Note: the PDK is modified. The flow below ran on ASAP7 with modified .lib files, in which the cells' delays, pin capacitances and power were randomly rescaled. The results are therefore not those of the original ASAP7. The other PDK files (.lef, .gds, wire RC) are unchanged.

## config.mk

```make
export PLATFORM = asap7
export DESIGN_NAME = instr_fetch_unit
export DESIGN_NICKNAME = d
export VERILOG_FILES = /design/src/rtl/cpu_pkg.sv /design/src/rtl/ifu_skid_buf.sv /design/src/rtl/instr_fetch_unit.sv
export SDC_FILE = /design/constraint.sdc
export NUM_CORES = 1
export LEC_CHECK = 0
export ABC_AREA = 1
export BUFFER_PORTS_ARGS = -buffer_cell BUFx2_ASAP7_75t_R
export CAP_MARGIN = 20
export CORE_MARGIN = 2
export CORE_UTILIZATION = 40
export CORNER = WC
export DETAILED_ROUTE_END_ITERATION = 10
export GPL_TIMING_DRIVEN = 0
export PLACE_DENSITY = 0.66
export SYNTH_ARGS = -nofsm -noshare
export SYNTH_HDL_FRONTEND = slang
export SYNTH_HIERARCHICAL = 1
export SYNTH_MINIMUM_KEEP_SIZE = 0
export SYNTH_SLANG_ARGS = --single-unit
export TNS_END_PERCENT = 5
export WC_NLDM_LIB_FILES = /design/modified/asap7sc7p5t_AO_RVT_SS_nldm_211120.lib /design/modified/asap7sc7p5t_INVBUF_RVT_SS_nldm_220122.lib /design/modified/asap7sc7p5t_OA_RVT_SS_nldm_211120.lib /design/modified/asap7sc7p5t_SIMPLE_RVT_SS_nldm_211120.lib /design/modified/asap7sc7p5t_SEQ_RVT_SS_nldm_220123.lib
```

## constraint.sdc

```tcl
# times in ps, capacitances in fF
create_clock -name clk -period 1160 [get_ports clk]
set_input_delay 116 -clock clk [delete_from_list [all_inputs] [get_ports clk]]
set_output_delay 116 -clock clk [all_outputs]
set_load 5 [all_outputs]
```

## src/rtl/cpu_pkg.sv

```systemverilog
// Shared processor types: widths, opcodes and the fetch state encoding.
// Illegal-opcode halting is built only with IFU_ILLEGAL_HALT_EN defined.
package cpu_pkg;

  localparam int ADDR_W  = 8;
  localparam int INSTR_W = 10;

  localparam logic [3:0] OP_ADD         = 4'b0000;
  localparam logic [3:0] OP_SUB         = 4'b0001;
  localparam logic [3:0] OP_AND         = 4'b0010;
  localparam logic [3:0] OP_OR          = 4'b0011;
  localparam logic [3:0] OP_XOR         = 4'b0100;
  localparam logic [3:0] OP_NOT         = 4'b0101;
  localparam logic [3:0] OP_SHL         = 4'b0110;
  localparam logic [3:0] OP_SHR         = 4'b0111;
  localparam logic [3:0] OP_LDI         = 4'b1000;
  localparam logic [3:0] OP_JMP         = 4'b1001;
  localparam logic [3:0] OP_JZ          = 4'b1010;
  localparam logic [3:0] OP_LOAD        = 4'b1011;
  localparam logic [3:0] OP_STORE       = 4'b1100;
  localparam logic [3:0] OP_ILLEGAL_MIN = 4'b1101;

  typedef enum logic [1:0] {
    BOOT,
    RUN,
    REDIRECT,
    HALT
  } fetch_state_e;

  function automatic logic is_illegal(input logic [INSTR_W-1:0] w);
    return w[INSTR_W-1 -: 4] >= OP_ILLEGAL_MIN;
  endfunction

endpackage

```

## src/rtl/ifu_skid_buf.sv

```systemverilog
// One-entry holding register with load, drain and clear.
// Clear wins over load, load wins over drain.
module ifu_skid_buf #(
  parameter int W = 18
) (
  input  logic         clk,
  input  logic         rst,
  input  logic         load,
  input  logic         drain,
  input  logic         clear,
  input  logic [W-1:0] d,
  output logic [W-1:0] q,
  output logic         vld
);

  always_ff @(posedge clk or posedge rst) begin
    if (rst) begin
      q   <= '0;
      vld <= 1'b0;
    end else if (clear) begin
      vld <= 1'b0;
    end else if (load) begin
      q   <= d;
      vld <= 1'b1;
    end else if (drain) begin
      vld <= 1'b0;
    end
  end

endmodule

```

## src/rtl/instr_fetch_unit.sv

```systemverilog
// Fetch front end: PC, synchronous ROM reads, skid-buffered presentation.
// IFU_ILLEGAL_HALT_EN adds a sticky HALT on opcodes 1101..1111.
module instr_fetch_unit
  import cpu_pkg::*;
(
  input  logic               clk,
  input  logic               rst,
  output logic               imem_en,
  output logic [ADDR_W-1:0]  imem_addr,
  input  logic [INSTR_W-1:0] imem_data,
  input  logic               stall,
  input  logic               load_PC,
  input  logic [ADDR_W-1:0]  pc_value,
  output logic [INSTR_W-1:0] instruction,
  output logic               instr_valid,
  output logic [ADDR_W-1:0]  pc,
  output logic               halted
);

  localparam int SW = INSTR_W + ADDR_W;

  fetch_state_e state, state_nxt;

  logic [ADDR_W-1:0]  fetch_pc;
  logic [ADDR_W-1:0]  pend_addr;
  logic               pending;
  logic               issue;
  logic               jump;
  logic               take;
  logic               illegal;
  logic               skid_vld;
  logic [SW-1:0]      skid_q;
  logic [INSTR_W-1:0] pres_data;
  logic [ADDR_W-1:0]  pres_addr;

  assign jump = load_PC && (state != HALT);
  assign take = !stall && (skid_vld || pending);

  assign pres_data = skid_vld ? skid_q[ADDR_W +: INSTR_W] : imem_data;
  assign pres_addr = skid_vld ? skid_q[ADDR_W-1:0] : pend_addr;

`ifdef IFU_ILLEGAL_HALT_EN
  assign illegal = take && is_illegal(pres_data);
  assign halted  = (state == HALT);
`else
  assign illegal = 1'b0;
  assign halted  = 1'b0;
`endif

  ifu_skid_buf #(.W(SW)) u_skid (
    .clk   (clk),
    .rst   (rst),
    .load  (stall && pending),
    .drain (take && skid_vld),
    .clear (jump),
    .d     ({imem_data, pend_addr}),
    .q     (skid_q),
    .vld   (skid_vld)
  );

  always_ff @(posedge clk or posedge rst) begin
    if (rst) state <= BOOT;
    else     state <= state_nxt;
  end

  always_comb begin
    state_nxt = state;
    unique case (state)
      BOOT, REDIRECT: state_nxt = RUN;
      RUN:            state_nxt = RUN;
      HALT:           state_nxt = HALT;
      default:        state_nxt = BOOT;
    endcase
    if (jump)         state_nxt = REDIRECT;
    else if (illegal) state_nxt = HALT;
  end

  // Reset gates the issue so the ROM sees no read while rst is high
  always_comb begin
    issue = 1'b0;
    if (!rst) begin
      unique case (state)
        BOOT, REDIRECT: issue = 1'b1;
        RUN:            issue = !stall;
        HALT:           issue = 1'b0;
        default:        issue = 1'b0;
      endcase
    end
  end

  assign imem_en   = issue;
  assign imem_addr = fetch_pc;

  always_ff @(posedge clk or posedge rst) begin
    if (rst) begin
      fetch_pc    <= '0;
      pend_addr   <= '0;
      pending     <= 1'b0;
      instruction <= '0;
      instr_valid <= 1'b0;
      pc          <= '0;
    end else if (state != HALT) begin
      if (jump) begin
        fetch_pc    <= pc_value;
        pending     <= 1'b0;
        instr_valid <= 1'b0;
      end else begin
        pending <= issue;
        if (issue) begin
          fetch_pc  <= fetch_pc + 1'b1;
          pend_addr <= fetch_pc;
        end
        if (take) begin
          instruction <= pres_data;
          pc          <= pres_addr;
          instr_valid <= !illegal;
        end else if (!stall) begin
          instr_valid <= 1'b0;
        end
      end
    end
  end

endmodule

```

## asap7_excerpts/config.mk

```make
# Excerpt of asap7/config.mk
# The design's config.mk overrides what is set with ?=.
export DONT_USE_CELLS          = *x1p*_ASAP7* *xp*_ASAP7*
export DONT_USE_CELLS          += SDF* ICG*
export IO_PLACER_H             ?= M4
export IO_PLACER_V             ?= M5
export MIN_ROUTING_LAYER       ?= M2
export MIN_CLK_ROUTING_LAYER   ?= M4
export MAX_ROUTING_LAYER       ?= M7
```

## asap7_excerpts/tech.lef

```lef
# Excerpt of asap7/lef/asap7_tech_1x_201209.lef
LAYER M2
  TYPE ROUTING ;
  DIRECTION HORIZONTAL ;
  WIDTH 0.018 ;
  PITCH 0.045 0.036 ;
END M2
LAYER M3
  TYPE ROUTING ;
  DIRECTION VERTICAL ;
  PITCH 0.036 ;
  WIDTH 0.018 ;
END M3
LAYER M4
  TYPE ROUTING ;
  DIRECTION HORIZONTAL ;
  PITCH 0.048 ;
  WIDTH 0.024 ;
END M4
LAYER M5
  TYPE ROUTING ;
  DIRECTION VERTICAL ;
  PITCH 0.048 ;
  WIDTH 0.024 ;
END M5
LAYER M6
  TYPE ROUTING ;
  DIRECTION HORIZONTAL ;
  PITCH 0.064 ;
  WIDTH 0.032 ;
END M6
LAYER M7
  TYPE ROUTING ;
  DIRECTION VERTICAL ;
  PITCH 0.064 ;
  WIDTH 0.032 ;
  TYPE ROUTING ;
  DIRECTION VERTICAL ;
END M7
# Excerpt of asap7/lef/asap7sc7p5t_28_R_1x_220121a.lef
SITE asap7sc7p5t
  CLASS CORE ;
  SIZE 0.054 BY 0.270 ;
END asap7sc7p5t
```

## asap7_excerpts/setRC.tcl

```tcl
# Excerpt of asap7/setRC.tcl
# Resistance in kohm and capacitance in fF, per um of wire. Final timing uses extracted values instead.
set_layer_rc -layer M2 -resistance 4.62311E-02 -capacitance 1.84542E-01
set_layer_rc -layer M3 -resistance 3.63251E-02 -capacitance 1.53955E-01
set_layer_rc -layer M4 -resistance 2.03083E-02 -capacitance 1.89434E-01
set_layer_rc -layer M5 -resistance 1.93005E-02 -capacitance 1.71593E-01
set_layer_rc -layer M6 -resistance 1.18619E-02 -capacitance 1.76146E-01
set_layer_rc -layer M7 -resistance 1.25311E-02 -capacitance 1.47030E-01
set_wire_rc -signal -resistance 3.23151E-02 -capacitance 1.73323E-01
set_wire_rc -clock -resistance 5.13971E-02 -capacitance 1.44549E-01
```

## asap7_excerpts/modified/cells.lib

```liberty
/* Modified .lib (not the original ASAP7 values) */
/* Excerpt of the modified library that the flow read. It holds, for a selection of cell families,
   the type with the most total area after synthesis of run 1. It also covers part of the worst
   setup path after synthesis of run 1. Some of that path's arcs have their delay table, with only
   the index points near the path's slews and loads. Where several tables fit an arc's edges, the
   slowest sets its delay; tables that set no delay on this path are left out. Further tables are
   examples, with their first few index points only. Units and nominal conditions, the same in each
   file, are given once. Everything else is left out. */
/* /design/modified/asap7sc7p5t_AO_RVT_SS_nldm_211120.lib (modified) */
library (asap7sc7p5t_AO_RVT_SS_nldm_211120) {
  delay_model : table_lookup;
  capacitive_load_unit (1,ff);
  leakage_power_unit : "1pW";
  time_unit : "1ps";
  voltage_unit : "1V";
  input_threshold_pct_fall : 50;
  input_threshold_pct_rise : 50;
  nom_voltage : 0.63;
  output_threshold_pct_fall : 50;
  output_threshold_pct_rise : 50;
  slew_lower_threshold_pct_fall : 10;
  slew_lower_threshold_pct_rise : 10;
  slew_upper_threshold_pct_fall : 90;
  slew_upper_threshold_pct_rise : 90;
  lu_table_template (delay_template_7x7_x1) {
    variable_1 : input_net_transition;
    variable_2 : total_output_net_capacitance;
  }
  power_lut_template (power_template_7x7_x1) {
    variable_1 : input_transition_time;
    variable_2 : total_output_net_capacitance;
  }
  cell (AOI21x1_ASAP7_75t_R) {
    area : 0.11664;
    leakage_power () {
      value : 1284.23;
    }
    pin (Y) {
      direction : output;
      function : "(!A1 * !B) + (!A2 * !B)";
      timing () {
        related_pin : "B";
        timing_sense : negative_unate;
        timing_type : combinational;
        when : "(A1 * !A2)";
        cell_rise (delay_template_7x7_x1) {
          index_1 ("20, 40, 80");
          index_2 ("0.36, 0.72, 1.44");
          values ( \
            "20.1384, 22.9855, 28.5443", \
            "25.2643, 29.022, 35.8214", \
            "31.6069, 36.6993, 45.6613" \
          );
        }
      }
      internal_power () {
        related_pin : "B";
        when : "(!A1 * !A2)";
        rise_power (power_template_7x7_x1) {
          index_1 ("5, 10, 20");
          index_2 ("0.36, 0.72");
          values ( \
            "0.339102, 0.343254", \
            "0.333258, 0.33546", \
            "0.326513, 0.328681" \
          );
        }
      }
    }
    pin (A1) {
      direction : input;
      capacitance : 1.34858;
      rise_capacitance : 1.33726;
      fall_capacitance : 1.34858;
    }
    pin (A2) {
      direction : input;
      capacitance : 1.15981;
      rise_capacitance : 1.15981;
      fall_capacitance : 1.15686;
    }
    pin (B) {
      direction : input;
      capacitance : 1.39692;
      rise_capacitance : 1.39692;
      fall_capacitance : 1.39415;
    }
  }
}
/* /design/modified/asap7sc7p5t_INVBUF_RVT_SS_nldm_220122.lib (modified) */
library (asap7sc7p5t_INVBUF_RVT_SS_nldm_211120) {
  lu_table_template (delay_template_7x7_x1) {
    variable_1 : input_net_transition;
    variable_2 : total_output_net_capacitance;
  }
  power_lut_template (power_template_7x7_x1) {
    variable_1 : input_transition_time;
    variable_2 : total_output_net_capacitance;
  }
  cell (BUFx12f_ASAP7_75t_R) {
    area : 0.26244;
    leakage_power () {
      value : 9731.24;
    }
    pin (Y) {
      direction : output;
      function : "A";
    }
    pin (A) {
      direction : input;
      capacitance : 3.26369;
      rise_capacitance : 3.26369;
      fall_capacitance : 3.26223;
    }
  }
  cell (BUFx3_ASAP7_75t_R) {
    area : 0.08748;
    pin (Y) {
      direction : output;
      function : "A";
      timing () {
        related_pin : "A";
        timing_sense : positive_unate;
        timing_type : combinational;
        cell_rise (delay_template_7x7_x1) {
          index_1 ("160, 320");
          index_2 ("11.52, 23.04, 46.08");
          values ( \
            "116.786, 152.627, 223.377", \
            "144.968, 180.409, 251.369" \
          );
        }
      }
    }
    pin (A) {
      direction : input;
      capacitance : 0.88156;
      rise_capacitance : 0.881484;
      fall_capacitance : 0.88156;
    }
  }
  cell (INVx1_ASAP7_75t_R) {
    area : 0.04374;
    leakage_power () {
      value : 693.015;
    }
    pin (Y) {
      direction : output;
      function : "!A";
      internal_power () {
        related_pin : "A";
        rise_power (power_template_7x7_x1) {
          index_1 ("5, 10");
          index_2 ("0.72, 1.44, 2.88");
          values ( \
            "0.0949196, 0.0963849, 0.0974266", \
            "0.0922062, 0.0942948, 0.0955227" \
          );
        }
      }
    }
    pin (A) {
      direction : input;
      capacitance : 0.596129;
      rise_capacitance : 0.596129;
      fall_capacitance : 0.595455;
    }
  }
  cell (INVx2_ASAP7_75t_R) {
    area : 0.05832;
    pin (Y) {
      direction : output;
      function : "!A";
      timing () {
        related_pin : "A";
        timing_sense : negative_unate;
        timing_type : combinational;
        cell_rise (delay_template_7x7_x1) {
          index_1 ("80, 160, 320");
          index_2 ("5.76, 11.52");
          values ( \
            "76.11, 108.401", \
            "102.23, 147.727", \
            "137.011, 199.752" \
          );
        }
      }
    }
    pin (A) {
      direction : input;
      capacitance : 1.14264;
      rise_capacitance : 1.14264;
      fall_capacitance : 1.14088;
    }
  }
}
/* /design/modified/asap7sc7p5t_OA_RVT_SS_nldm_211120.lib (modified) */
library (asap7sc7p5t_OA_RVT_SS_nldm_211120) {
  lu_table_template (delay_template_7x7_x1) {
    variable_1 : input_net_transition;
    variable_2 : total_output_net_capacitance;
  }
  cell (OAI21x1_ASAP7_75t_R) {
    area : 0.11664;
    leakage_power () {
      value : 1851.93;
    }
    pin (Y) {
      direction : output;
      function : "(!A1 * !A2) + (!B)";
      timing () {
        related_pin : "A1";
        timing_sense : negative_unate;
        timing_type : combinational;
        cell_rise (delay_template_7x7_x1) {
          index_1 ("5, 10");
          index_2 ("0.72, 1.44");
          values ( \
            "30.0731, 39.3787", \
            "32.8806, 42.142" \
          );
        }
      }
    }
    pin (A1) {
      direction : input;
      capacitance : 1.03852;
      rise_capacitance : 1.03852;
      fall_capacitance : 1.02866;
    }
    pin (A2) {
      direction : input;
      capacitance : 0.883111;
      rise_capacitance : 0.883111;
      fall_capacitance : 0.881224;
    }
    pin (B) {
      direction : input;
      capacitance : 1.17924;
      rise_capacitance : 1.17831;
      fall_capacitance : 1.17924;
    }
  }
}
/* /design/modified/asap7sc7p5t_SIMPLE_RVT_SS_nldm_211120.lib (modified) */
library (asap7sc7p5t_SIMPLE_RVT_SS_nldm_211120) {
  lu_table_template (delay_template_7x7_x1) {
    variable_1 : input_net_transition;
    variable_2 : total_output_net_capacitance;
  }
  cell (AND2x2_ASAP7_75t_R) {
    area : 0.08748;
    leakage_power () {
      value : 1626.09;
    }
    pin (Y) {
      direction : output;
      function : "(A * B)";
      timing () {
        related_pin : "A";
        timing_sense : positive_unate;
        timing_type : combinational;
        cell_rise (delay_template_7x7_x1) {
          index_1 ("5, 10, 20");
          index_2 ("1.44, 2.88, 5.76");
          values ( \
            "45.8972, 55.1001, 71.3092", \
            "48.2101, 57.4084, 73.6288", \
            "52.459, 61.6287, 77.8441" \
          );
        }
      }
    }
    pin (A) {
      direction : input;
      capacitance : 0.55937;
      rise_capacitance : 0.55937;
      fall_capacitance : 0.546442;
    }
    pin (B) {
      direction : input;
      capacitance : 0.612985;
      rise_capacitance : 0.61236;
      fall_capacitance : 0.612985;
    }
  }
  cell (NAND2x1_ASAP7_75t_R) {
    area : 0.08748;
    leakage_power () {
      value : 1234.08;
    }
    pin (Y) {
      direction : output;
      function : "(!A) + (!B)";
      timing () {
        related_pin : "A";
        timing_sense : negative_unate;
        timing_type : combinational;
        cell_rise (delay_template_7x7_x1) {
          index_1 ("5, 10");
          index_2 ("0.72, 1.44, 2.88");
          values ( \
            "24.3049, 32.0116, 47.1004", \
            "26.9746, 34.7475, 49.8989" \
          );
        }
      }
    }
    pin (A) {
      direction : input;
      capacitance : 1.24861;
      rise_capacitance : 1.24861;
      fall_capacitance : 1.20477;
    }
    pin (B) {
      direction : input;
      capacitance : 1.248;
      rise_capacitance : 1.24788;
      fall_capacitance : 1.248;
    }
  }
  cell (NOR2x1_ASAP7_75t_R) {
    area : 0.08748;
    leakage_power () {
      value : 1027.92;
    }
    pin (Y) {
      direction : output;
      function : "(!A * !B)";
    }
    pin (A) {
      direction : input;
      capacitance : 1.08124;
      rise_capacitance : 1.05006;
      fall_capacitance : 1.08124;
    }
    pin (B) {
      direction : input;
      capacitance : 1.099;
      rise_capacitance : 1.099;
      fall_capacitance : 1.09702;
    }
  }
  cell (NOR2x2_ASAP7_75t_R) {
    area : 0.1458;
    pin (Y) {
      direction : output;
      function : "(!A * !B)";
      timing () {
        related_pin : "B";
        timing_sense : negative_unate;
        timing_type : combinational;
        cell_fall (delay_template_7x7_x1) {
          index_1 ("80, 160");
          index_2 ("11.52, 23.04, 46.08");
          values ( \
            "109.16, 157.509, 252.998", \
            "150.898, 210.604, 307.392" \
          );
        }
      }
    }
    pin (A) {
      direction : input;
      capacitance : 2.08165;
      rise_capacitance : 2.02232;
      fall_capacitance : 2.08165;
    }
    pin (B) {
      direction : input;
      capacitance : 2.2163;
      rise_capacitance : 2.2163;
      fall_capacitance : 2.2134;
    }
  }
  cell (TIEHIx1_ASAP7_75t_R) {
    area : 0.04374;
    leakage_power () {
      value : 1.36551;
    }
    pin (H) {
      direction : output;
      function : "1";
    }
  }
  cell (XOR2x2_ASAP7_75t_R) {
    area : 0.16038;
    leakage_power () {
      value : 2336.99;
    }
    pin (Y) {
      direction : output;
      function : "(A * !B) + (!A * B)";
      timing () {
        related_pin : "A";
        timing_sense : positive_unate;
        timing_type : combinational;
        when : "!B";
        cell_rise (delay_template_7x7_x1) {
          index_1 ("5, 10, 20");
          index_2 ("1.44, 2.88");
          values ( \
            "39.5239, 46.8292", \
            "41.2666, 48.5564", \
            "44.2688, 51.5583" \
          );
        }
      }
    }
    pin (A) {
      direction : input;
      capacitance : 0.872673;
      rise_capacitance : 0.807012;
      fall_capacitance : 0.872673;
    }
    pin (B) {
      direction : input;
      capacitance : 0.928191;
      rise_capacitance : 0.928191;
      fall_capacitance : 0.919947;
    }
  }
}
/* /design/modified/asap7sc7p5t_SEQ_RVT_SS_nldm_220123.lib (modified) */
library (asap7sc7p5t_SEQ_RVT_SS_nldm_220123) {
  lu_table_template (delay_template_7x7) {
    variable_1 : input_net_transition;
    variable_2 : total_output_net_capacitance;
  }
  power_lut_template (passive_power_template_7x1) {
    variable_1 : input_transition_time;
  }
  cell (DFFASRHQNx1_ASAP7_75t_R) {
    area : 0.37908;
    leakage_power () {
      value : 4765.22;
    }
    pin (QN) {
      direction : output;
      function : "IQN";
      timing () {
        related_pin : "CLK";
        timing_sense : non_unate;
        timing_type : rising_edge;
        cell_fall (delay_template_7x7) {
          index_1 ("5, 10");
          index_2 ("1.44, 2.88");
          values ( \
            "120.196, 139.218", \
            "122.679, 141.705" \
          );
        }
      }
    }
    pin (CLK) {
      direction : input;
      capacitance : 0.447001;
      rise_capacitance : 0.447001;
      fall_capacitance : 0.446398;
      internal_power () {
        when : "(!D * !RESETN * !SETN * !QN)";
        rise_power (passive_power_template_7x1) {
          index_1 ("5, 10");
          values ( \
            "0.258967, 0.257049" \
          );
        }
      }
    }
    pin (D) {
      direction : input;
      capacitance : 0.543645;
      rise_capacitance : 0.543645;
      fall_capacitance : 0.537344;
    }
    pin (RESETN) {
      direction : input;
      capacitance : 0.725146;
      rise_capacitance : 0.725146;
      fall_capacitance : 0.722098;
    }
    pin (SETN) {
      direction : input;
      capacitance : 1.0572;
      rise_capacitance : 1.0572;
      fall_capacitance : 1.05668;
    }
    ff (IQN,IQNN) {
      clear : "!SETN";
      clocked_on : "CLK";
      next_state : "!D";
      preset : "!RESETN";
    }
  }
}
```

# results with the modified .lib
Word-level counts from Yosys, hierarchy flattened

Cells that the tools add are included.
Widths: inputs -> output; s select.

Add/sub/neg operators: 1
Eq/ne operators: 5
Mux-type cells: 15
Bitwise operators: 1
Reduce and logical (&&, ||, !) cells: 16

Operators by type and width:

| kind                | count |
|---|---|
| $mux 8              | 3 |
| $mux 10             | 1 |
| $add 8x1->8 const B | 1 |
| $mux 1              | 8 |
| $reduce_and 2->1    | 3 |
| $reduce_and 3->1    | 2 |
| $eq 2x2->1 const B  | 2 |
| $logic_and 1x1->1   | 4 |
| $pmux 2 s2          | 1 |
| $ne 3x1->1 const B  | 1 |
| $pmux 1 s3          | 1 |
| $reduce_bool 3->1   | 1 |
| $reduce_or 3->1     | 1 |
| $eq 2x1->1 const B  | 1 |
| $logic_not 2->1     | 1 |
| $mux 2              | 1 |
| $ne 2x2->1 const B  | 1 |
| $reduce_bool 2->1   | 1 |
| $reduce_or 2->1     | 1 |
| $logic_not 1->1     | 1 |
| $logic_or 1x1->1    | 1 |
| $not 1->1           | 1 |

Flip-flop bits (word level): 57
Input port bits: 22
Output and inout port bits: 29

Logic depth before layout (Yosys ltp)

Gate-level depths: netlist of run 1.

Depth in word-level cells: 6
Mapped depth: 9
Depth with buffers taken out: 7

Modules after synthesis

The synthesis of run 1 kept the hierarchy.

By module, submodules not included:

| module           | times used | cells an instance | area each (µm²) | sequential area each (µm²) |
|---|---|---|---|---|
| instr_fetch_unit | 1          | 249               | 33.913          | 14.405 |
| ifu_skid_buf     | 1          | 104               | 14.390          | 7.203 |

Worst setup path before layout of run 1

No wires, ideal clock.

Kind: flip-flop to flip-flop
Start: register state[0]
End: register u_skid.q[0]
Library setup time: 54.4 ps
Arrival: 715.2 ps
Required time: 1105.6 ps
Slack: 390.4 ps
Cell stages (with the launch flop): 7
Clock period less this slack: 769.6 ps
Cell sequence: DFFASRHQNx1 NOR2x2 NOR2x2 INVx2 BUFx3 AOI21x1 AOI21x1

Longest elaborated chain between the ends: 4

Ends and longest elaborated chain:

| what                              | line                   | RTL |
|---|---|---|
| start, declared                   | instr_fetch_unit.sv:22 | `fetch_state_e state, state_nxt;` |
| start signal, assigned            | instr_fetch_unit.sv:63 | `else state <= state_nxt;` |
| $ne 2x2->1                        | instr_fetch_unit.sv:36 | `assign jump = load_PC && (state != HALT);` |
| $logic_and 1x1->1                 | instr_fetch_unit.sv:36 |  |
| via jump                          | instr_fetch_unit.sv:28 | `logic jump;` |
| $not 1->1 (no source line)        | -                      |  |
| $reduce_and 2->1 (no source line) | -                      |  |
| end signal, assigned              | ifu_skid_buf.sv:18     | `q <= '0;` |
| end signal, assigned              | ifu_skid_buf.sv:23     | `q <= d;` |
| end, declared                     | ifu_skid_buf.sv:12     | `output logic [W-1:0] q,` |

The timed path passes the listed nets, and every way through them passes these cells.
A chain may end at the register's enable or synchronous reset.

Worst setup path after layout of run 1

Start: register state[1]
End: register u_skid.q[1]

The elaborated chain is that of the path after synthesis.

The excerpt's cells in the synthesized netlist of run 1

Cells by type:

| library cell     | count | total area (µm²) |
|---|---|---|
| DFFASRHQNx1      | 57    | 21.608 |
| AOI21x1          | 90    | 10.498 |
| INVx1            | 84    | 3.674 |
| NOR2x1           | 24    | 2.100 |
| AND2x2           | 12    | 1.050 |
| BUFx12f          | 4     | 1.050 |
| NAND2x1          | 12    | 1.050 |
| NOR2x2           | 4     | 0.583 |
| OAI21x1          | 4     | 0.467 |
| XOR2x2           | 2     | 0.321 |
| BUFx3            | 3     | 0.262 |
| INVx2            | 2     | 0.117 |
| TIEHIx1          | 2     | 0.087 |
| other types (13) | 53    | 5.438 |
| total            | 353   | 48.304 |

Worst setup path after synthesis of run 1, arc by arc

No wires, ideal clock.

Kind: flip-flop to flip-flop
Launch clock arrival: 0.0 ps

Arc by arc:

| library cell | pins    | transitions | slew at the input (ps) | fanout | load (fF) | arc delay (ps) |
|---|---|---|---|---|---|---|
| DFFASRHQNx1  | CLK->QN | rise->fall  | 0.0                    | 2      | 2.81      | 135.8 |
| NOR2x2       | B->Y    | fall->rise  | 79.5                   | 5      | 6.09      | 83.9 |
| NOR2x2       | B->Y    | rise->fall  | 111.1                  | 12     | 19.16     | 160.4 |
| INVx2        | A->Y    | fall->rise  | 196.2                  | 9      | 10.16     | 147.8 |
| BUFx3        | A->Y    | rise->rise  | 183.6                  | 10     | 11.60     | 121.2 |
| AOI21x1      | A2->Y   | rise->fall  | 91.7                   | 1      | 1.39      | 36.0 |
| AOI21x1      | B->Y    | fall->rise  | 57.1                   | 1      | 0.54      | 30.2 |

Arrival: 715.2 ps
Required time: 1105.6 ps
Slack: 390.4 ps

# results with the modified .lib
==> impl_metrics.py, run 1 <==
metrics = {
    "cells_and_area": {
        "fin_nets": 494,
        "antenna_cells": 0,
        "syn_to_final_growth_pct": 21.34,
        "drive_above_1_share": 0.2332,
        "utilization": 0.4975,
    },
    "drt": {
        "drtAntennaViolNets": 0,
        "drt-pass1-iter-count": 2,
        "wire_per_inst_um": 1.655,
        "drtIter0Drc": 54,
        "via_per_inst": 5.635,
        "num_vias": 3133,
        "drc": 0,
        "routed_wl_um": 920,
    },
    "worst_setup_path": {
        "end_kind": "flop",
        "crit_path_top_delay_cell": "INVx2",
        "crit_required_ps": 1256,
        "path_cells": "NOR2x2 -> NOR2x2 -> INVx2 -> BUFx3 -> AOI21x1 -> AOI21x1",
        "critical_path.max_stage_delay_ps": 179,
        "path_class": "reg -> reg",
        "worstRegToRegCells": 6,
        "cp.arrival_ps": 957,
        "crit_fanout": 12,
        "cp-start-kind": "flop",
    },
    "cts": {
        "clock_latency_ps": 144,
        "htree_levels": 3,
        "clk_path_buf_depth": 2,
        "numCtsBuffers": 9,
        "clockRootBuffer": "BUFx4",
        "post_cts_resized": 0,
        "postCtsSetupBuffers": 0,
        "cts_tree": "built",
        "clock-sinks": 57,
        "hold_buffers": 1,
        "clk_pin_slew_ps": 44,
    },
    "synth": {
        "ys_ff_latch": 57,
        "yosys_warnings": 33,
        "syn-cell-area_um2": 48.30,
        "syn_area_per_cell_um2": 0.1368,
        "synthDistinctLibCells": 26,
        "postSynthCellCount": 353,
        "ys_seq_area_frac": 0.4473,
    },
    "die": {
        "chipHeight_um": 14.99,
        "core_area_um2": 117.8,
        "row_count": 40,
        "initial_core_util": 0.4100,
        "num_io_pins": 51,
        "die_area_um2": 224.7,
        "die_w_um": 14.99,
    },
    "power_and_ir_drop": {
        "peakVddDrop_uv": 2121,
        "power_density_nw_per_um2": 5473,
        "p_leak_nw": 495.8,
    },
    "worst_hold_path": {
        "holdCritPathClass": "in -> reg",
        "whs_path_depth": 3,
    },
    "grt": {
        "grt_max_degree": 19,
        "grt_overflow": 0,
        "grtUsageTotal": 0.05171,
        "grt_pass1_wl_mm": 1.483,
        "grt_pass1_vias": 2908,
    },
    "sta": {
        "max_freq_ghz": 1.161,
        "setup_tns_ps": 0,
        "setup-violations-final": 0,
        "finalHoldViolations": 0,
        "worstMarginPinSlew_ps": 309.4,
        "fin_hold_ws_ps": 15.34,
        "finalCriticalPeriod_ps": 861.0,
        "skew_ps": 11.32,
        "rsz0062_at_grt": "false",
        "drv_slew": 0,
        "slew_headroom": 0.03323,
        "fin_crit_sh": 0.7422,
    },
    "place": {
        "post-dp-hpwl_um": 742.7,
        "place_congestion": 0.5608,
        "port_buffers": 49,
    },
    "outcome": {
        "status": "finished clean",
    },
    "job": {
        "cap_violations": 0,
    },
}
## metal layers
| layer | share of wire | track usage | up-vias | wire length (um) |
|---|---|---|---|---|
| M1 | - | - | 1270 | - |
| M2 | 0.42 | 0.1162 | 1727 | 390 |
| M3 | 0.47 | 0.09607 | 110 | 432 |
| M4 | 0.073 | 0.02129 | 26 | 67 |
| M5 | 0.033 | 0.02053 | 0 | 30 |
| M6 | 0 | 0 | 0 | 0 |
| M7 | 0 | 0 | - | 0 |
## sequential cells by signal (all words and copies together) (netlist names)
name	cells
u_skid/q	18
instruction	10
imem_addr	8
pc	8
pend_addr	8
state	2
instr_valid	1
pending	1
u_skid/vld	1
## Yosys cell counts
cell type	instances	area, um2
AOI21x1	90	10.50
INVx1	84	3.674
DFFASRHQNx1	57	21.61
AO21x1	29	2.537
NOR2x1	24	2.100
AND2x2	12	1.050
NAND2x1	12	1.050
BUFx2	6	0.4374
BUFx12f	4	1.050
NOR2x2	4	0.5832
OAI21x1	4	0.4666
AND3x1	3	0.2624
BUFx3	3	0.2624
AO31x2	2	0.4666
AOI22x1	2	0.2916
BUFx5	2	0.2333
INVx2	2	0.1166
INVx8	2	0.2916
NAND3x1	2	0.3208
TIEHIx1	2	0.08748
XOR2x2	2	0.3208
AND2x4	1	0.1458
BUFx6f	1	0.1458
INVx5	1	0.1021
NOR3x1	1	0.1604
TIELOx1	1	0.04374
## worst max-delay path: cells and delay by family (launching register included)
kind                   cells  cell delay [ps]
buffers and inverters      2              314
and+or+nand+nor            2              259
DFF                        1              161
AOI/OAI and AO/OA          2               71
## power by group
part           internal [mW]  switching [mW]  leakage [nW]  total [mW]
Clock                 0.0227          0.0170          19.8      0.0396
Combinational         0.0754          0.0983           309       0.174
Sequential            0.0948          0.0122           167       0.107
Total                  0.193           0.127           496       0.321
## path summary, 6_finish.rpt
kind                                    from              to  slack (ps)
worst max-delay path                state[1]     u_skid/q[1]         299
worst min-delay path             pc_value[0]    imem_addr[0]          15
worst max register to register      state[1]     u_skid/q[1]         299
worst min register to register  u_skid/q[12]    u_skid/q[12]         146
max in group asynchronous                rst  instruction[0]         912
min in group asynchronous                rst    imem_addr[4]          39
## cell families (layout without fill, tap and decap cells)
group                  count (synthesis)  count (layout)  synth area share
AND/OR/NAND/NOR                       59              59            0.1174
XOR/XNOR                               2               2          0.006641
flip-flops                            57              57            0.4473
AO/OA/AOI/OAI                        127             127            0.2952
other                                  3              58          0.002717
buffers and inverters                105             173            0.1307
## metrics by stage
| step | power [mW] | std cells | setup slack, ps | cell area [um2] |
|---|---|---|---|---|
| after floorplan | 0.2543 | 408 | 390.4 | 50.71 |
| after global routing | 0.3335 | 556 | 272.9 | 58.61 |
| after detailed placement | 0.2847 | 540 | 299.0 | 57.10 |
| after CTS | 0.3236 | 556 | 294.9 | 58.61 |
| final | 0.3208 | 556 | 299.0 | 58.61 |
| after global placement | 0.2824 | 537 | 307.2 | 56.61 |
## area by class of cell
cell class	instances	area [um2]
repair buffers	53	4.082
tie cells	58	2.537
plain buffers	16	2.129
inverters	89	4.228
clock inverters	2	0.1166
fillers	652	59.19
well taps	80	2.333
clock buffers	13	1.327
flip-flops and latches	57	21.61
multi-input cells	188	20.25
## layout by cell type (no fill, tap or decap), types with 4 or more instances in the layout
cell type,count
NAND2x1,12
BUFx4,9
OAI21x1,4
BUFx6f,4
NOR2x2,4
AND2x2,12
AOI21x1,90
INVx1,83
AO21x1,29
BUFx3,5
NOR2x1,24
BUFx2,56
BUFx12f,4
DFFASRHQNx1,57
TIEHIx1,57
Power figures use the tool's default switching activity.
==> run 2, diff against run 1 <==
ABC_AREA = 0   (was 1)
clock period = 870 ps   (was 1160 ps; I/O delays follow)
# results with the modified .lib
==> run 2 against run 1 <==
Compared with the run above: wire length is 2.0% lower; register-to-register slack lost 260 ps; count of clock-buffer cells in the layout is 1 higher; maximum frequency increased by 3.3%; flip-flop and latch count unchanged; final cell count is 5.0% lower; clock skew rose by 2.7 ps; total power increased by 17%; clock power up 16%; die area decreased by 6.4%; critical path type unchanged; largest power group unchanged.
==> impl_metrics.py, run 2 <==
metrics = {
    "outcome": {
        "status": "finished clean",
    },
    "drt": {
        "drc": 0,
        "num_vias": 3185,
        "wire_per_inst_um": 1.708,
        "drtAntennaViolNets": 0,
        "via_per_inst": 6.032,
        "drt-pass1-iter-count": 3,
        "drtIter0Drc": 113,
        "routed_wl_um": 902,
    },
    "power_and_ir_drop": {
        "combPwrFrac": 0.509,
        "total_power_uw": 374.5,
        "intPower_uw": 252.1,
        "switching_power_uw": 121.9,
        "power_density_nw_per_um2": 6796,
        "p_leak_nw": 502.4,
        "peakVddDrop_uv": 3000,
        "p_clk_frac": 0.123,
        "pwr-share-seq": 0.368,
        "swShare": 0.3256,
    },
    "cells_and_area": {
        "antenna_cells": 0,
        "fillers": 579,
        "final_area_um2": 55.11,
        "syn_to_final_growth_pct": 25.00,
        "top_register": "u_skid/q",
        "final_cell_mix": "84 x BUFx2, 62 x INVx1, 57 x DFFASRHQNx1, 57 x TIEHIx1, 46 x OA21x2",
        "fin_nets": 469,
        "mostFrequentLayoutCell": "BUFx2",
        "utilization": 0.5154,
        "largest_register_ffs": 18,
        "drive_above_1_share": 0.4204,
        "top_regs": "u_skid/q: 18 flops, instruction: 10 flops",
    },
    "grt": {
        "grt_overflow": 0,
        "grt_max_degree": 20,
        "grt_pass1_wl_mm": 1.489,
        "grtUsageTotal": 0.05340,
        "grt_pass1_vias": 2938,
    },
    "sta": {
        "setup_tns_ps": 0,
        "slew_headroom": 0.2486,
        "setup-violations-final": 0,
        "skew_ps": 14.00,
        "rsz0062_at_grt": "false",
        "drv_slew": 0,
        "fin_hold_ws_ps": 21.60,
        "fin_crit_sh": 0.9577,
        "max_freq_ghz": 1.200,
        "finalHoldViolations": 0,
        "finalCriticalPeriod_ps": 833.2,
        "worstMarginPinSlew_ps": 240.5,
    },
    "worst_setup_path": {
        "crit_fanout": 19,
        "reg2reg_to": "imem_addr[0]",
        "crit_path_top_delay_cell": "OA211x2",
        "worstRegToRegCells": 5,
        "path_cells": "NOR2x1 -> NOR2x2 -> INVx2 -> OA211x2 -> AO221x1",
        "end_kind": "flop",
        "path_class": "reg -> reg",
        "cp-start-kind": "flop",
        "critical_path.max_stage_delay_ps": 199,
        "rrSetupSlack_ps": 37,
        "cp.arrival_ps": 982,
        "crit_required_ps": 1018,
        "timing.rr.start": "state[1]",
    },
    "synth": {
        "synth_area_leaders": "DFFASRHQNx1 49%, OA21x2 11%, OR3x1 7.9%, INVx1 6.1%, AND2x2 4.6%",
        "synthDistinctLibCells": 34,
        "ys_seq_area_frac": 0.4901,
        "synthTopCellsByCount": "61 x INVx1, 57 x DFFASRHQNx1, 46 x OA21x2",
        "synthArstFlopShare": 1.000,
        "yosys_warnings": 33,
        "postSynthCellCount": 315,
        "yosys.cell_count.top_type": "INVx1",
        "synth_top_area_frac": 0.4901,
        "ys_ff_latch": 57,
        "synth_flop_cell": "DFFASRHQNx1",
        "synth_top_area_cell": "DFFASRHQNx1",
        "syn-cell-area_um2": 44.09,
        "syn_area_per_cell_um2": 0.1400,
    },
    "cts": {
        "numCtsBuffers": 9,
        "clk_pin_slew_ps": 67,
        "clockRootBuffer": "BUFx2",
        "clock_latency_ps": 156,
        "postCtsSetupBuffers": 0,
        "clk_path_buf_depth": 2,
        "htree_levels": 3,
        "clock-sinks": 57,
        "cts_tree": "built",
    },
    "die": {
        "num_io_pins": 51,
        "core_area_um2": 106.9,
        "row_count": 38,
        "chipHeight_um": 14.50,
        "die_w_um": 14.50,
        "die_area_um2": 210.2,
        "initial_core_util": 0.4123,
    },
    "place": {
        "post-dp-hpwl_um": 703.1,
        "port_buffers": 49,
        "placed_area_um2": 52.77,
        "place_congestion": 0.5698,
    },
    "job": {
        "cap_violations": 0,
    },
    "worst_hold_path": {
        "holdCritPathClass": "in -> async",
    },
}
## run 2: critical path, delay by kind of cell (launching register included)
kind            cells  cell delay (ps)
compound gates      2              263
simple gates        2              272
flops               1              160
buf+inv             1              127
## run 2: stage by stage
| stage | cells | worst slack (ps) |
|---|---|---|
| finish | 528 | 36.82 |
| global route | 528 | 8.900 |
| CTS | 525 | 28.17 |
| detailed placement | 498 | 46.57 |
| global placement | 495 | 55.65 |
| floorplan | 370 | 85.58 |
## run 2: kinds of logic after synthesis
kind of cell	count (synthesis)	share of synthesized area
xor gates and xnor gates	1	0.003638
and+or+nand+nor	86	0.1835
buffers and inverters	81	0.09722
DFF	57	0.4901
other	3	0.002976
AOI/OAI and AO/OA	87	0.2226
## run 2: how the worst max path moves through the flow
stage | startpoint | to | slack [ps] | cells after the start
6_report | state[1] | imem_addr[0] | 37 | 5
2_1_floorplan | imem_addr[2] | imem_addr[5] | 86 | 5
4_1_cts | u_skid/vld | pc[3] | 28 | 6
5_1_grt | state[1] | imem_addr[7] | 9 | 5
3_5_place_dp | u_skid/vld | pc[3] | 47 | 6
3_3_place_gp | u_skid/vld | pc[0] | 56 | 6
## run 2: power groups by stage
stage / logic (mW) / clock network, mW / registers (mW)
after floorplan: 0.153 / 0 / 0.140
after global placement: 0.188 / 0 / 0.141
after detailed placement: 0.190 / 0 / 0.141
after CTS: 0.191 / 0.0464 / 0.138
after global routing: 0.199 / 0.0487 / 0.140
final: 0.191 / 0.0460 / 0.138
## run 2: per-layer routing
| metal | up-vias | wire length [um] | GRT usage |
|---|---|---|---|
| M5 | 0 | 23 | 0.01510 |
| M2 | 1725 | 386 | 0.1275 |
| M4 | 23 | 97 | 0.02428 |
| M6 | 0 | 0 | 0 |
| M1 | 1245 | - | - |
| M7 | - | 0 | 0 |
| M3 | 192 | 395 | 0.09579 |
## run 2: layout make-up
cell class	instances	area (um2)	share of cell area
buffer	16	1.341	0.02434
clock buffer	14	1.181	0.02143
clock inverter	2	0.08748	0.001587
inverter	65	2.960	0.05370
multi-input combinational	174	18.12	0.3288
sequential	57	21.61	0.3921
tap	76	2.216	0.04021
tie	58	2.537	0.04603
timing repair buffer	66	5.059	0.09180
## run 2: timing repair
action / CTS / global route
hold buffers: 11 / 3
resized for setup: 0 / 1
hold endpoints to repair: 23 / 3
setup endpoints to repair: 0 / 5
==> run 3, diff against run 2 <==
ABC_AREA = not set   (was 0)
SYNTH_HIERARCHICAL = not set   (was 1)
SYNTH_MINIMUM_KEEP_SIZE = not set   (was 0)
# results with the modified .lib
==> run 3 against run 2 <==
Compared with the run above: core utilization up 0.87 points; clock skew down 0.84 ps; first-iteration DRC count down 35%; wire length down 10%; highest routed layer unchanged.
==> impl_metrics.py, run 3 <==
metrics = {
    "drt": {
        "routed_wl_um": 809,
        "drtAntennaViolNets": 0,
        "via_per_inst": 5.765,
        "num_vias": 2894,
        "drt-pass1-iter-count": 3,
        "wire_per_inst_um": 1.612,
        "drtIter0Drc": 74,
        "drc": 0,
    },
    "place": {
        "place_congestion": 0.5317,
        "port_buffers": 49,
        "dp.cells": 465,
        "post-dp-hpwl_um": 604.4,
    },
    "cts": {
        "clk_path_buf_depth": 2,
        "clockRootBuffer": "BUFx2",
        "clock-sinks": 57,
        "clk_pin_slew_ps": 68,
        "clock_latency_ps": 157,
        "htree_levels": 3,
        "cts_tree": "built",
        "postCtsSetupBuffers": 0,
        "numCtsBuffers": 9,
    },
    "cells_and_area": {
        "fin_cells": 502,
        "utilization": 0.5241,
        "antenna_cells": 0,
        "fin_nets": 445,
        "largest_register_ffs": 18,
        "final_cell_mix": "90 x BUFx2, 57 x DFFASRHQNx1, 57 x TIEHIx1, 38 x OA21x2, 37 x INVx1",
        "mostFrequentLayoutCell": "BUFx2",
        "drive_above_1_share": 0.3949,
        "top_register": "u_skid.q",
        "syn_to_final_growth_pct": 27.36,
        "top_regs": "u_skid.q: 18 flops, instruction: 10 flops",
    },
    "worst_setup_path": {
        "reg2reg_to": "u_skid.q[10]",
        "cpMostUsedCell": "BUFx6f",
        "worstSetupEndpoint": "u_skid.q[10]",
        "crit_required_ps": 986,
        "critPathLaunch": "state[1]",
        "worstRegToRegCells": 7,
        "path_class": "reg -> reg",
        "path_cells": "OR2x6 -> AND2x4 -> OR3x1 -> BUFx6f -> BUFx6f -> NAND2x1 -> OA21x2",
        "rrSetupSlack_ps": 57,
        "cp.arrival_ps": 928,
        "cp-start-kind": "flop",
        "timing.rr.start": "state[1]",
        "end_kind": "flop",
        "crit_fanout": 10,
        "crit_path_top_delay_cell": "DFFASRHQNx1",
        "critical_path.max_stage_delay_ps": 183,
    },
    "grt": {
        "grt_max_degree": 25,
        "grt_pass1_wl_mm": 1.314,
        "grtUsageTotal": 0.05131,
        "grt_overflow": 0,
        "grt_pass1_vias": 2717,
    },
    "sta": {
        "fin_hold_ws_ps": 10.29,
        "slew_headroom": 0.4047,
        "finalHoldViolations": 0,
        "rsz0062_at_grt": "false",
        "drv_slew": 0,
        "max_freq_ghz": 1.230,
        "worstMarginPinSlew_ps": 190.5,
        "skew_ps": 13.16,
        "finalCriticalPeriod_ps": 812.7,
        "setup-violations-final": 0,
        "fin_crit_sh": 0.9342,
    },
    "synth": {
        "ys_seq_area_frac": 0.5205,
        "postSynthCellCount": 283,
        "synth_top_area_cell": "DFFASRHQNx1",
        "syn_area_per_cell_um2": 0.1467,
        "synth_top_area_frac": 0.5205,
        "synthDistinctLibCells": 30,
        "synth_flop_cell": "DFFASRHQNx1",
        "synthArstFlopShare": 1.000,
        "synthTopCellsByCount": "57 x DFFASRHQNx1, 38 x OA21x2, 35 x INVx1, 35 x NAND2x1, 29 x AO21x1",
        "yosys_warnings": 1,
        "ys_ff_latch": 57,
        "syn-cell-area_um2": 41.51,
        "yosys.cell_count.top_type": "DFFASRHQNx1",
        "synth_area_leaders": "DFFASRHQNx1 52%, OA21x2 9.3%, NAND2x1 7.4%, AO21x1 6.1%, AND2x2 4.0%",
    },
    "die": {
        "row_count": 37,
        "die_area_um2": 201.2,
        "die_w_um": 14.19,
        "initial_core_util": 0.4115,
        "num_io_pins": 51,
        "core_area_um2": 100.9,
        "chipHeight_um": 14.19,
    },
    "power_and_ir_drop": {
        "power_density_nw_per_um2": 6658,
        "p_leak_nw": 478.5,
        "peakVddDrop_uv": 2066,
    },
    "worst_hold_path": {
        "holdCritPathClass": "in -> async",
    },
    "job": {
        "cap_violations": 0,
    },
    "outcome": {
        "status": "finished clean",
    },
}
[run 3: cell count changes after synthesis, sizes merged, moves of 4 or more]
cell | previous run | this run
INV | 65 | 36
AO21 | 23 | 29
AOI21 | 1 | 10
AND2 | 24 | 20
AO31 | 6 | 0
OR3 | 40 | 4
NOR2 | 4 | 16
OA21 | 46 | 38
AO32 | 0 | 4
NAND2 | 1 | 35
OR4 | 10 | 1
[run 3: cell families after synthesis]
kind of cell | count (synthesis) | synth area share
AOI/OAI and AO/OA | 89 | 0.2234
buffers and inverters | 52 | 0.07341
DFF | 57 | 0.5205
other | 2 | 0.002107
and+or+nand+nor | 83 | 0.1805
[run 3: worst max-delay path, delay by kind of cell, from the launching register on]
| family | cells | cell delay (ps) |
|---|---|---|
| AOI/OAI and AO/OA | 1 | 82 |
| buffers and inverters | 2 | 143 |
| and+or+nand+nor | 4 | 361 |
| DFF | 1 | 183 |
[run 3: layout make-up]
| cell class | instances | area, um2 |
|---|---|---|
| tie cells | 58 | 2.537 |
| flip-flops and latches | 57 | 21.61 |
| inverters | 36 | 1.633 |
| clock buffers | 12 | 0.9769 |
| clock inverters | 4 | 0.2041 |
| plain buffers | 16 | 1.458 |
| repair buffers | 73 | 5.526 |
| well taps | 74 | 2.158 |
| fillers | 557 | 48.01 |
| multi-input cells | 172 | 16.77 |
[run 3: what timing repair did]
item	4_1_cts	5_1_grt
setup endpoints to repair	0	0
hold endpoints to repair	36	0
gates resized for setup	0	0
hold buffers	21	0
[run 3: how the worst min path moves through the flow]
stage,end,start
floorplan,imem_addr[3],pc_value[3]
global placement,u_skid.q[3],u_skid.q[3]
detailed placement,u_skid.q[5],u_skid.q[5]
CTS,imem_addr[4],rst
global route,imem_addr[5],rst
finish,imem_addr[0],rst
[run 3: through the flow]
stage / power [mW] / setup TNS, ps / cell area (um2) / setup slack [ps]
after floorplan: 0.2761 / 0 / 43.97 / 120.2
after global placement: 0.3095 / -345.5 / 49.70 / -59.71
after detailed placement: 0.3113 / 0 / 50.16 / 77.73
after CTS: 0.3545 / 0 / 52.87 / 58.12
after global routing: 0.3642 / 0 / 52.87 / 42.17
final: 0.3520 / 0 / 52.87 / 57.26
[run 3: layer usage]
metal | routed length (um) | GRT usage
M2 | 316 | 0.1137
M3 | 389 | 0.09639
M4 | 65 | 0.01906
M5 | 38 | 0.02358
M6 | 0 | 0
M7 | 0 | 0
[run 3: power breakdown]
group | switching, mW | internal [mW]
combinational | 0.0711 | 0.0878
sequential | 0.0252 | 0.125
clock | 0.0232 | 0.0196
total | 0.119 | 0.232
